--- config.mk ---
export PLATFORM = asap7
export DESIGN_NAME = fifo_frame_reader
export DESIGN_NICKNAME = d
export VERILOG_FILES = /design/src/rtl/fifo_frame_reader_pkg.sv /design/src/rtl/fifo_frame_reader_read_pipe.sv /design/src/rtl/fifo_frame_reader.sv
export SDC_FILE = /design/constraint.sdc
export NUM_CORES = 1
export LEC_CHECK = 0
export ABC_CLOCK_PERIOD_IN_PS = 480
export CAP_MARGIN = 15
export CORE_UTILIZATION = 40
export CORNER = BC
export CTS_BUF_LIST = BUFx8_ASAP7_75t_R
export DETAILED_ROUTE_END_ITERATION = 7
export DONT_BUFFER_PORTS = 1
export GPL_TIMING_DRIVEN = 1
export PLACE_DENSITY = 0.67
export RECOVER_POWER = 25
export SYNTH_ARGS = -nofsm -noshare
export SYNTH_HDL_FRONTEND = slang
export SYNTH_SLANG_ARGS = --single-unit
export TNS_END_PERCENT = 1
--- constraint.sdc ---
# times in ps, capacitances in fF
create_clock -name CLK -period 480 [get_ports CLK]
set_input_delay 120 -clock CLK [delete_from_list [all_inputs] [get_ports CLK]]
set_output_delay 120 -clock CLK [all_outputs]
set_load 1 [all_outputs]
--- src/rtl/fifo_frame_reader_pkg.sv ---
// fifo_utilities: shared types and defaults for the ADC FIFO writer/reader pair.
//   fifo_signals_t    - write-side FIFO bundle (clk, req, full, data)
//   fifo_rd_signals_t - read-side FIFO bundle (clk, req, empty, full, q)
//   rd_state_e        - frame reader FSM states
//   ADC_WORD_W / ADC_CHANNELS - default word width and words per frame
package fifo_utilities;
  localparam int ADC_WORD_W   = 64;
  localparam int ADC_CHANNELS = 4;

  typedef struct packed {
    logic                  clk;
    logic                  req;
    logic                  full;
    logic [ADC_WORD_W-1:0] data;
  } fifo_signals_t;

  typedef struct packed {
    logic                  clk;
    logic                  req;
    logic                  empty;
    logic                  full;
    logic [ADC_WORD_W-1:0] q;
  } fifo_rd_signals_t;

  typedef enum logic {
    FILL    = 1'b0,
    PRESENT = 1'b1
  } rd_state_e;
endpackage

--- src/rtl/fifo_frame_reader_read_pipe.sv ---
// fifo_read_pipe: valid shift register that delays each accepted FIFO read
// request by the FIFO's read latency, producing the strobe on which Q is valid.
//   clk_i  - read clock
//   rst_ni - async active-low reset
//   req_i  - accepted read request this cycle
//   cap_o  - Q holds the word for a request issued STAGES cycles ago
module fifo_read_pipe #(
  parameter int STAGES = 1
) (
  input  logic clk_i,
  input  logic rst_ni,
  input  logic req_i,
  output logic cap_o
);
  logic [STAGES-1:0] vld_pipe_q;

  always_ff @(posedge clk_i or negedge rst_ni) begin
    if (!rst_ni) begin
      vld_pipe_q <= '0;
    end else begin
      vld_pipe_q[0] <= req_i;
      for (int i = 1; i < STAGES; i++) vld_pipe_q[i] <= vld_pipe_q[i-1];
    end
  end

  assign cap_o = vld_pipe_q[STAGES-1];
endmodule

--- src/rtl/fifo_frame_reader.sv ---
// fifo_frame_reader: drains the read port of the ADC FIFO and reassembles
// WORDS consecutive words into one frame handed out over valid/ready.
//   CLK, nRST            - read clock, async active-low reset
//   RDEMPTY, RDFULL, Q   - FIFO read-side status and data
//   RDREQ                - FIFO pop request (never asserted while RDEMPTY)
//   FRAME, FRAME_VALID   - assembled frame (FRAME[0] = first word read)
//   FRAME_READY          - consumer accept
//   STALL                - partial frame starved for STALL_TIMEOUT cycles
//   OVERRUN_SEEN         - sticky RDFULL observation
// Optional (FIFO_READER_STATS_EN): FRAME_COUNT (handshakes, wrapping) and
// STALL_COUNT (STALL rising edges, saturating).
module fifo_frame_reader import fifo_utilities::*; #(
  parameter int WIDTH         = ADC_WORD_W,
  parameter int WORDS         = ADC_CHANNELS,
  parameter int READ_LATENCY  = 1,
  parameter int STALL_TIMEOUT = 1024
) (
  input  logic                         CLK,
  input  logic                         nRST,
  input  logic                         RDEMPTY,
  input  logic                         RDFULL,
  input  logic [WIDTH-1:0]             Q,
  output logic                         RDREQ,
  output logic [WORDS-1:0][WIDTH-1:0]  FRAME,
  output logic                         FRAME_VALID,
  input  logic                         FRAME_READY,
  output logic                         STALL,
  output logic                         OVERRUN_SEEN
`ifdef FIFO_READER_STATS_EN
  ,
  output logic [31:0]                  FRAME_COUNT,
  output logic [15:0]                  STALL_COUNT
`endif
);
  localparam int CW = $clog2(WORDS + 1);
  localparam int TW = $clog2(STALL_TIMEOUT + 1);
  localparam logic [CW-1:0] WORDS_C = CW'(WORDS);
  localparam logic [CW-1:0] LAST_C  = CW'(WORDS - 1);
  localparam logic [TW-1:0] TMAX_C  = TW'(STALL_TIMEOUT);

  rd_state_e                  state_q, state_d;
  logic [CW-1:0]              issued_q, issued_d, captured_q, captured_d;
  logic [TW-1:0]              timer_q, timer_d;
  logic [WORDS-1:0][WIDTH-1:0] frame_q, frame_d;
  logic                       overrun_q;
  logic                       cap;

  fifo_read_pipe #(.STAGES(READ_LATENCY)) u_read_pipe (
    .clk_i (CLK),
    .rst_ni(nRST),
    .req_i (RDREQ),
    .cap_o (cap)
  );

  always_comb begin
    state_d    = state_q;
    issued_d   = issued_q;
    captured_d = captured_q;
    timer_d    = timer_q;
    frame_d    = frame_q;
    RDREQ      = 1'b0;
    case (state_q)
      FILL: begin
        RDREQ = !RDEMPTY && (issued_q < WORDS_C);
        if (RDREQ) issued_d = issued_q + 1'b1;
        if (cap) begin
          for (int i = 0; i < WORDS; i++)
            if (captured_q == CW'(i)) frame_d[i] = Q;
          timer_d = '0;
          // The last capture always trails the last issue, so clearing
          // issued here cannot drop a request made in the same cycle.
          if (captured_q == LAST_C) begin
            state_d    = PRESENT;
            issued_d   = '0;
            captured_d = '0;
          end else begin
            captured_d = captured_q + 1'b1;
          end
        end else if (!RDREQ && captured_q != '0 && timer_q != TMAX_C) begin
          timer_d = timer_q + 1'b1;
        end
      end
      PRESENT: begin
        timer_d = '0;
        if (FRAME_READY) state_d = FILL;
      end
      default: state_d = FILL;
    endcase
  end

  always_ff @(posedge CLK or negedge nRST) begin
    if (!nRST) begin
      state_q    <= FILL;
      issued_q   <= '0;
      captured_q <= '0;
      timer_q    <= '0;
      frame_q    <= '0;
      overrun_q  <= 1'b0;
    end else begin
      state_q    <= state_d;
      issued_q   <= issued_d;
      captured_q <= captured_d;
      timer_q    <= timer_d;
      frame_q    <= frame_d;
      if (RDFULL) overrun_q <= 1'b1;
    end
  end

  assign FRAME        = frame_q;
  assign FRAME_VALID  = (state_q == PRESENT);
  assign STALL        = (timer_q == TMAX_C);
  assign OVERRUN_SEEN = overrun_q;

`ifdef FIFO_READER_STATS_EN
  logic [31:0] frame_cnt_q;
  logic [15:0] stall_cnt_q;
  logic        stall_prev_q;

  always_ff @(posedge CLK or negedge nRST) begin
    if (!nRST) begin
      frame_cnt_q  <= '0;
      stall_cnt_q  <= '0;
      stall_prev_q <= 1'b0;
    end else begin
      stall_prev_q <= STALL;
      if (FRAME_VALID && FRAME_READY) frame_cnt_q <= frame_cnt_q + 1'b1;
      if (STALL && !stall_prev_q && stall_cnt_q != '1) stall_cnt_q <= stall_cnt_q + 1'b1;
    end
  end

  assign FRAME_COUNT = frame_cnt_q;
  assign STALL_COUNT = stall_cnt_q;
`endif
endmodule
==> results.sh, run 1 <==
export IMPL_via_count=10800
export IMPL_syn_area_um2=175
export IMPL_r2r_end="FRAME[135]$_DFFE_PN0P_"
export IMPL_arrival_ps=178
export IMPL_finalNetCount=1518
export IMPL_multi_input_area_um2=53.2
export IMPL_final_setup_viol_count=0
export IMPL_start_util=0.404
export IMPL_clock_latency_ps=62
export IMPL_clock_sinks=276
export IMPL_power_frac_seq=0.374
export IMPL_p_leak_nw=87.7
export IMPL_clockBufferDepth=3
export IMPL_period_share=0.621
export IMPL_maxSlewViolCount=216
export IMPL_reg2regPathDepth=4
export IMPL_yosys_area_top_type_share=0.598
export IMPL_viasPerCell=6.68
export IMPL_hold_viol_final=0
export IMPL_routed_wl_mm=3.80
export IMPL_n_antenna_cell=0
export IMPL_die_y_um=22.9
export IMPL_r2r_start="FRAME_VALID$_DFF_PN0_"
export IMPL_dpl_hpwl_mm=2.55
export IMPL_clk_pin_slew_ps=12
export IMPL_ys_warn_count=1
export IMPL_syn_area_per_cell_um2=0.147
export IMPL_wl_m3_mm=1.76
export IMPL_drtIter0Drc=283
export IMPL_drcViolationCount=0
export IMPL_grt_pass1_vias=9820
export IMPL_die_area_um2=525
export IMPL_cts_tree="built"
export IMPL_whs_ps=39.9
export IMPL_worstPathRequired_ps=360
export IMPL_violations="max-capacitance violations, max-slew violations"
export IMPL_cp_max_fo=6
export IMPL_hold_class="primary input to asynchronous set/reset pin"
export IMPL_slew_headroom=-0.517
export IMPL_async_flop_share=1.00
export IMPL_synth_seq_cells=276
export IMPL_grt_overflow=0
export IMPL_grt_pass1_wl_mm=5.72
export IMPL_ios=329
export IMPL_synth_cell_type_count=29
export IMPL_fill_cells=2115
export IMPL_synthCells=1187
export IMPL_synthFlopType="DFFASRHQNx1"
export IMPL_port_buffers=0
export IMPL_clkPwrFrac=0.598
export IMPL_synth_top_cells_by_area="DFFASRHQNx1 60%, AO21x1 9.4%, INVx1 6.8%, NOR2x1 6.6%, OA21x2 3.9%"
export IMPL_power_frac_comb=0.029
export IMPL_status="finished, violations left"
export IMPL_p_int_w=0.000917
export IMPL_max_freq_mhz=3350
export IMPL_final_seq_area_um2=105
export IMPL_fin_skew_ps=3.72
export IMPL_path_class="flip-flop to output port"
export IMPL_die_w_um=22.9
export IMPL_cts_root_buffer="BUFx8"
export IMPL_endpoint_kind="output port"
export IMPL_drt_pre_antenna_iters=4
export IMPL_wl_m2_mm=1.38
export IMPL_htreeDepth=2
export IMPL_ctsHoldBuffers=0
export IMPL_start_kind="flip-flop"
export IMPL_grtUsageTotal=0.0849
export IMPL_yosys_area_top_type="DFFASRHQNx1"
export IMPL_core_area_um2=433
export IMPL_grt_start_max_net_pins=277
export IMPL_area_delta_synth_final_pct=12.3
export IMPL_cts_resized=0
export IMPL_p_switching_w=0.000347
export IMPL_final_layout_size_suffix_gt1_frac=0.153
export IMPL_grt_setup_unrepaired="no"
export IMPL_p_per_area_nw_per_um2=6440
export IMPL_setup_tns_ps=0
export IMPL_numCtsBuffers=34
export IMPL_ir_drop_mv=2.56
export IMPL_wl_m4_um=444
export IMPL_r2r_setup_slack_ps=192
export IMPL_cap_violations=2
export IMPL_yosysSeqAreaShare=0.598
export IMPL_gp_congestion=0.549
export IMPL_post_drt_wl_per_cell_um=2.34
export IMPL_ant_nets=0
export IMPL_period_needed_ps=298
export IMPL_num_rows=77
export IMPL_power_switching_share=0.274
export IMPL_worst_pin_slew_ps=485
export IMPL_cts_setup_buffers=0
==> cell usage in the layout (no fill, tap or decap), types with 3 or more instances in the layout <==
master and n:
OR5x1 3, AND2x2 67, DFFASRHQNx1 276, OA211x2 5
OAI21x1 8, NOR2x1 132, OR3x1 4, AO21x2 10
NAND2x1 64, AO21x1 187, OR4x1 3, INVx1 276
OA21x2 67, BUFx6f 5, BUFx3 5, TIEHIx1 276
OR2x2 3, BUFx8 47, AND3x1 9, INVx2 3
==> worst max path at each step <==
stage | from | to | slack, ps | depth (start not counted)
2_1_floorplan | RDEMPTY | RDREQ | 198 | 2
5_1_grt | timer_q[5]$_DFFE_PN0P_ | STALL | 174 | 2
3_3_place_gp | RDEMPTY | RDREQ | 194 | 2
3_5_place_dp | RDEMPTY | RDREQ | 194 | 2
4_1_cts | timer_q[5]$_DFFE_PN0P_ | STALL | 178 | 2
6_report | timer_q[5]$_DFFE_PN0P_ | STALL | 182 | 2
==> area by class of cell <==
type / count / share of cell area
Sequential cell: 276 / 0.533
Multi-Input combinational cell: 576 / 0.271
Tie cell: 276 / 0.0615
Inverter: 273 / 0.0613
Clock buffer: 47 / 0.0419
Tap cell: 154 / 0.0229
Timing Repair Buffer: 12 / 0.00668
Clock inverter: 8 / 0.00215
==> flip-flops by register name, indices dropped and copies added (netlist names) <==
| register | count |
|---|---|
| u_read_pipe.cap_o | 1 |
| captured_q | 3 |
| issued_q | 3 |
| FRAME_VALID | 1 |
| FRAME | 256 |
| timer_q | 11 |
| OVERRUN_SEEN | 1 |
==> critical path, stage by stage, from the launching register on <==
cell         delay (ps)
DFFASRHQNx1          55
AND4x1               25
AND5x1               36
==> power groups by stage <==
stage	Clock (W)	Sequential, W	Combinational [W]
4_1_cts	0.000763	0.000472	0.0000223
5_1_grt	0.000794	0.000472	0.0000396
3_3_place_gp	0	0.000483	0.0000222
3_5_place_dp	0	0.000483	0.0000223
2_1_floorplan	0	0.000483	0.0000217
6_report	0.000756	0.000472	0.0000362
==> per-stage QoR <==
step                setup slack [ps]  utilization  cell area [µm²]  std cells  power, W
CTS                              178        0.453              196       1620   0.00126
global route                     174        0.453              196       1622   0.00130
global placement                 194        0.433              188       1565  0.000505
finish                           182        0.453              196       1622   0.00126
detailed placement               194        0.433              188       1565  0.000505
floorplan                        198            -              187       1462  0.000505
==> layer usage <==
layer / share of wire / track usage
M2: 0.36 / 0.190
M3: 0.46 / 0.163
M4: 0.12 / 0.0385
M5: 0.057 / 0.0275
M6: 0 / 0
M7: 0 / 0
==> cells in the mapped netlist, types with 3 or more instances <==
cell type / instances
BUFx2: 28
BUFx3: 29
INVx1: 271
DFFASRHQNx1: 276
AND3x1: 9
AO21x2: 10
AND5x1: 3
OR5x1: 5
OA21x2: 67
NOR2x1: 132
AND2x2: 67
OA211x2: 5
AO21x1: 187
OR4x1: 3
NAND2x1: 64
OAI21x1: 8
OR3x1: 4
OR2x2: 3
==> kinds of logic (layout without fill, tap and decap cells) <==
kind of cell | Yosys count | after routing | synth area share
AND/OR/NAND/NOR | 292 | 292 | 0.148
AO/OA/AOI/OAI | 282 | 282 | 0.152
buffers and inverters | 334 | 340 | 0.0996
other | 1 | 276 | 0.000250
XOR/XNOR | 2 | 2 | 0.00183
flip-flops | 276 | 276 | 0.598
No activity file was read; power rests on OpenSTA's default activity.
==> run 2, diff against run 1 <==
Settings changed: ABC_CLOCK_PERIOD_IN_PS 480 to 290.
Clock period 480 ps to 290 ps, I/O delays scaled along.
==> run 2 against run 1 <==
- total power is 67% higher
- final area is 1.2% higher
- clock skew is 0.29 ps higher
- register-to-register slack worse by 140 ps
- worst setup slack worse by 140 ps
- critical path depth stayed put
- the flow still finishes with violations (max-capacitance violations, max-slew violations)
- combinational power is 85% higher
- sequential share of layout area is 0.64 points lower
- die area stayed put
==> results.sh, run 2 (synthesis results as in run 1) <==
export IMPL_grt_setup_unrepaired="no"
export IMPL_final_setup_viol_count=0
export IMPL_num_rows=77
export IMPL_p_leak_nw=90.8
export IMPL_clock_sinks=276
export IMPL_dpl_hpwl_mm=2.73
export IMPL_violations="max-capacitance violations, max-slew violations"
export IMPL_largest_reg_flops=256
export IMPL_period_share=0.861
export IMPL_worst_pin_slew_ps=556
export IMPL_status="finished, violations left"
export IMPL_cts_setup_buffers=0
export IMPL_grtUsageTotal=0.0863
export IMPL_slew_headroom=-0.737
export IMPL_p_int_w=0.00152
export IMPL_power_frac_comb=0.032
export IMPL_routed_wl_mm=3.87
export IMPL_reg2regPathDepth=5
export IMPL_grt_overflow=0
export IMPL_hold_viol_final=0
export IMPL_fin_skew_ps=4.01
export IMPL_arrival_ps=177
export IMPL_setup_tns_ps=0
export IMPL_drt_pre_antenna_iters=4
export IMPL_hold_depth=1
export IMPL_numCtsBuffers=34
export IMPL_ir_drop_mv=5.92
export IMPL_grt_pass1_wl_mm=5.80
export IMPL_final_cell_mix="278 x INVx1, 276 x DFFASRHQNx1, 276 x TIEHIx1, 187 x AO21x1, 132 x NOR2x1"
export IMPL_cts_tree="built"
export IMPL_slowest_stage="DFFASRHQNx1"
export IMPL_whs_ps=11.1
export IMPL_start_util=0.404
export IMPL_multi_input_area_um2=53.2
export IMPL_p_per_area_nw_per_um2=10600
export IMPL_cp_max_fo=5
export IMPL_power_frac_seq=0.371
export IMPL_final_seq_area_um2=105
export IMPL_port_buffers=0
export IMPL_hold_class="primary input to flip-flop"
export IMPL_path_class="flip-flop to output port"
export IMPL_clkPwrFrac=0.597
export IMPL_endpoint_kind="output port"
export IMPL_die_w_um=22.9
export IMPL_clockBufferDepth=3
export IMPL_dpl_cell_area_um2=190
export IMPL_ios=329
export IMPL_drcViolationCount=0
export IMPL_period_needed_ps=250
export IMPL_worstPathRequired_ps=218
export IMPL_htreeDepth=2
export IMPL_cts_resized=0
export IMPL_max_freq_mhz=4000
export IMPL_die_area_um2=525
export IMPL_worst_path_largest_cell_delay_ps=53
export IMPL_clk_pin_slew_ps=13
export IMPL_cap_violations=2
export IMPL_clock_latency_ps=62
export IMPL_viasPerCell=6.62
export IMPL_ctsHoldBuffers=2
export IMPL_crit_chain="AND4x1 -> AND5x1"
export IMPL_grt_start_max_net_pins=265
export IMPL_final_cell_area_um2=199
export IMPL_finalNetCount=1542
export IMPL_grt_pass1_vias=9970
export IMPL_die_y_um=22.9
export IMPL_fill_cells=2111
export IMPL_area_delta_synth_final_pct=13.6
export IMPL_gp_congestion=0.550
export IMPL_final_layout_size_suffix_gt1_frac=0.167
export IMPL_ant_nets=0
export IMPL_maxSlewViolCount=211
export IMPL_n_antenna_cell=0
export IMPL_p_switching_w=0.000585
export IMPL_power_switching_share=0.278
export IMPL_post_drt_wl_per_cell_um=2.35
export IMPL_core_area_um2=433
export IMPL_drtIter0Drc=376
export IMPL_start_kind="flip-flop"
export IMPL_cts_root_buffer="BUFx8"
export IMPL_layout_commonest_cell="INVx1"
export IMPL_finalPower_w=0.00211
export IMPL_via_count=10900
-- run 2: cell types whose count changed in the layout (fill, tap and decap cells not counted) --
cell	delta
BUFx2	+3
INVx2	+1
BUFx6f	+3
INVx1	+2
INVx4	-1
BUFx3	+18
INVx5	+1
-- run 2: worst max-delay path: cells and delay by family (launching register included) --
kind | cells | cell delay, ps
DFF | 1 | 53
and+or+nand+nor | 2 | 62
-- run 2: power by group through the flow --
stage	clock [W]	sequential [W]	combinational, W
2_1_floorplan	0	0.000800	0.0000359
3_3_place_gp	0	0.000800	0.0000368
3_5_place_dp	0	0.000800	0.0000368
4_1_cts	0.00127	0.000781	0.0000388
5_1_grt	0.00132	0.000781	0.0000730
6_report	0.00126	0.000781	0.0000669
-- run 2: metrics by stage --
stage | instances | setup WS [ps] | util
6_report | 1649 | 40.3 | 0.459
4_1_cts | 1646 | 34.6 | 0.458
3_5_place_dp | 1586 | 52.7 | 0.437
3_3_place_gp | 1586 | 56.9 | 0.437
5_1_grt | 1649 | 30.9 | 0.459
2_1_floorplan | 1462 | 103 | -
-- run 2: path summary, 6_finish.rpt --
kind	startpoint	to	slack [ps]
setup reg to reg	FRAME_VALID$_DFF_PN0_	FRAME[119]$_DFFE_PN0P_	48
hold / removal	Q[5]	FRAME[5]$_DFFE_PN0P_	11
min in group asynchronous	nRST	FRAME[57]$_DFFE_PN0P_	14
setup / recovery	timer_q[2]$_DFFE_PN0P_	STALL	40
hold reg to reg	FRAME[94]$_DFFE_PN0P_	FRAME[94]$_DFFE_PN0P_	49
max in group asynchronous	nRST	FRAME[23]$_DFFE_PN0P_	78
-- run 2: cell type report --
class,instances,area share
Timing Repair Buffer,36,0.0178
Clock buffer,47,0.0414
Tap cell,154,0.0226
Clock inverter,11,0.00293
Multi-Input combinational cell,576,0.267
Inverter,273,0.0605
Sequential cell,276,0.526
Tie cell,276,0.0607
-- run 2: per-layer routing --
| layer | track usage | share of wire | routed length, µm | vias to the layer above |
|---|---|---|---|---|
| M7 | 0 | 0 | 0 | - |
| M6 | 0 | 0 | 0 | 0 |
| M5 | 0.0266 | 0.054 | 208 | 0 |
| M4 | 0.0374 | 0.11 | 437 | 253 |
| M3 | 0.167 | 0.47 | 1810 | 788 |
| M2 | 0.195 | 0.36 | 1410 | 6002 |
| M1 | - | - | - | 3879 |
==> run 3, diff against run 2 <==
Settings changed: ABC_CLOCK_PERIOD_IN_PS 290 to 277, CTS_CLUSTER_SIZE set to 10.
Clock period 290 ps to 277 ps, I/O delays scaled along.
==> run 3 against run 2 <==
- the run still ends with max-capacitance violations, max-slew violations unresolved
- count of clock-buffer cells in the layout is 10 lower
- largest cell class unchanged
- sequential power is 4.7% higher
- critical path type is now flip-flop to flip-flop
- non-clock buffer count is 3 higher
- combinational power is 6.1% higher
- sequential share of layout area is 0.28 points higher
==> results.sh, run 3 (synthesis results as in run 1) <==
export IMPL_status="finished, violations left"
export IMPL_violations="max-capacitance violations, max-slew violations"
export IMPL_p_switching_w=0.000580
export IMPL_fin_skew_ps=3.32
export IMPL_finalPower_w=0.00201
export IMPL_r2r_setup_slack_ps=27
export IMPL_endpoint_kind="flip-flop"
export IMPL_grt_setup_unrepaired="no"
export IMPL_die_w_um=22.9
export IMPL_grt_overflow=0
export IMPL_slew_headroom=-0.551
export IMPL_worst_pin_slew_ps=496
export IMPL_reg2regPathDepth=5
export IMPL_cts_root_buffer="BUFx8"
export IMPL_hold_viol_final=0
export IMPL_cap_violations=2
export IMPL_r2r_end="FRAME[228]$_DFFE_PN0P_"
export IMPL_p_int_w=0.00143
export IMPL_clkPwrFrac=0.558
export IMPL_die_area_um2=525
export IMPL_clk_pin_slew_ps=12
export IMPL_final_cell_mix="282 x INVx1, 276 x DFFASRHQNx1, 276 x TIEHIx1, 187 x AO21x1, 132 x NOR2x1"
export IMPL_period_needed_ps=250
export IMPL_grtUsageTotal=0.0858
export IMPL_power_frac_comb=0.035
export IMPL_dpl_cell_area_um2=190
export IMPL_cp_max_fo=69
export IMPL_power_switching_share=0.288
export IMPL_ios=329
export IMPL_start_util=0.404
export IMPL_numCtsBuffers=34
export IMPL_drt_pre_antenna_iters=4
export IMPL_via_count=11000
export IMPL_dp_slack_ps=42.4
export IMPL_clock_latency_ps=61
export IMPL_area_delta_synth_final_pct=13.0
export IMPL_core_area_um2=433
export IMPL_p_leak_nw=90.8
export IMPL_ir_drop_mv=4.53
export IMPL_final_util=0.456
export IMPL_die_y_um=22.9
export IMPL_routed_wl_mm=3.85
export IMPL_drtIter0Drc=349
export IMPL_gp_congestion=0.563
export IMPL_r2r_start="FRAME_VALID$_DFF_PN0_"
export IMPL_fill_cells=2103
export IMPL_path_class="flip-flop to flip-flop"
export IMPL_grt_start_max_net_pins=253
export IMPL_clockBufferDepth=3
export IMPL_post_drt_wl_per_cell_um=2.34
export IMPL_n_antenna_cell=0
export IMPL_cts_tree="built"
export IMPL_period_share=0.903
export IMPL_setup_tns_ps=0
export IMPL_drcViolationCount=0
export IMPL_viasPerCell=6.72
export IMPL_grt_pass1_vias=9867
export IMPL_worst_slack_ps=27.0
export IMPL_dpl_hpwl_mm=2.68
export IMPL_arrival_ps=305
export IMPL_final_cell_area_um2=198
export IMPL_hold_class="primary input to flip-flop"
export IMPL_start_kind="flip-flop"
export IMPL_clock_sinks=276
export IMPL_layout_commonest_cell="INVx1"
export IMPL_crit_end="FRAME[228]$_DFFE_PN0P_"
export IMPL_grt_pass1_wl_mm=5.78
export IMPL_slowest_stage="DFFASRHQNx1"
export IMPL_port_buffers=0
export IMPL_final_setup_viol_count=0
export IMPL_power_frac_seq=0.407
export IMPL_finalNetCount=1545
export IMPL_htreeDepth=2
export IMPL_crit_chain="INVx6 -> OR5x2 -> BUFx6f -> AND2x2 -> AO21x1"
export IMPL_final_layout_size_suffix_gt1_frac=0.161
export IMPL_worst_path_largest_cell_delay_ps=68
export IMPL_num_rows=77
export IMPL_p_per_area_nw_per_um2=10200
export IMPL_worstPathRequired_ps=332
export IMPL_crit_path_start="FRAME_VALID$_DFF_PN0_"
export IMPL_max_freq_mhz=4000
export IMPL_largest_reg_flops=256
export IMPL_maxSlewViolCount=215
export IMPL_ant_nets=0
run 3: changes by cell type in the layout (fill, tap and decap cells not counted), sizes merged:
| cell | delta |
|---|---|
| BUF | -7 |
| INV | +1 |
run 3: worst min path at each step:
stage / startpoint / endpoint / depth (start not counted)
final: Q[2] / FRAME[130]$_DFFE_PN0P_ / 1
after global routing: Q[9] / FRAME[9]$_DFFE_PN0P_ / 1
after CTS: nRST / FRAME[190]$_DFFE_PN0P_ / 0
after detailed placement: FRAME[83]$_DFFE_PN0P_ / FRAME[83]$_DFFE_PN0P_ / 2
after global placement: FRAME[116]$_DFFE_PN0P_ / FRAME[116]$_DFFE_PN0P_ / 2
after floorplan: FRAME[100]$_DFFE_PN0P_ / FRAME[100]$_DFFE_PN0P_ / 2
run 3: per-layer routing:
metal  GRT usage  wire length [µm]
M2         0.196              1410
M3         0.161              1780
M4        0.0378               424
M5        0.0307               234
M6             0                 0
M7             0                 0
run 3: area by class of cell:
cell class / instances / area [µm²] / area share
repair buffers: 39 / 4.30 / 0.0218
well taps: 154 / 4.49 / 0.0227
multi-input cells: 576 / 53.2 / 0.269
clock inverters: 12 / 0.539 / 0.00273
inverters: 273 / 12.0 / 0.0608
tie cells: 276 / 12.1 / 0.0611
flip-flops and latches: 276 / 105 / 0.529
clock buffers: 37 / 6.47 / 0.0327
run 3: metrics by stage:
step,cells,hold WS [ps]
after CTS,1640,1.70
after global placement,1587,48.0
after floorplan,1462,46.9
after global routing,1643,2.80
after detailed placement,1587,48.0
final,1643,8.13
run 3: power by group through the flow:
stage               clock network, W  registers (W)  logic (W)
finish                       0.00112       0.000818  0.0000710
global route                 0.00119       0.000818  0.0000776
CTS                          0.00114       0.000819  0.0000427
detailed placement                 0       0.000837  0.0000386
global placement                   0       0.000837  0.0000386
floorplan                          0       0.000837  0.0000376
run 3: critical path: cells and delay by family (launching register included):
kind                   cells  cell delay [ps]
AO/OA/AOI/OAI              1               16
buffers and inverters      2               37
flip-flops                 1               68
AND/OR/NAND/NOR            2               80
run 3: timing repair:
item	in CTS	in global routing
gates resized for setup	0	0
endpoints found under the hold margin	14	37
setup buffers	0	0
hold buffers	4	1
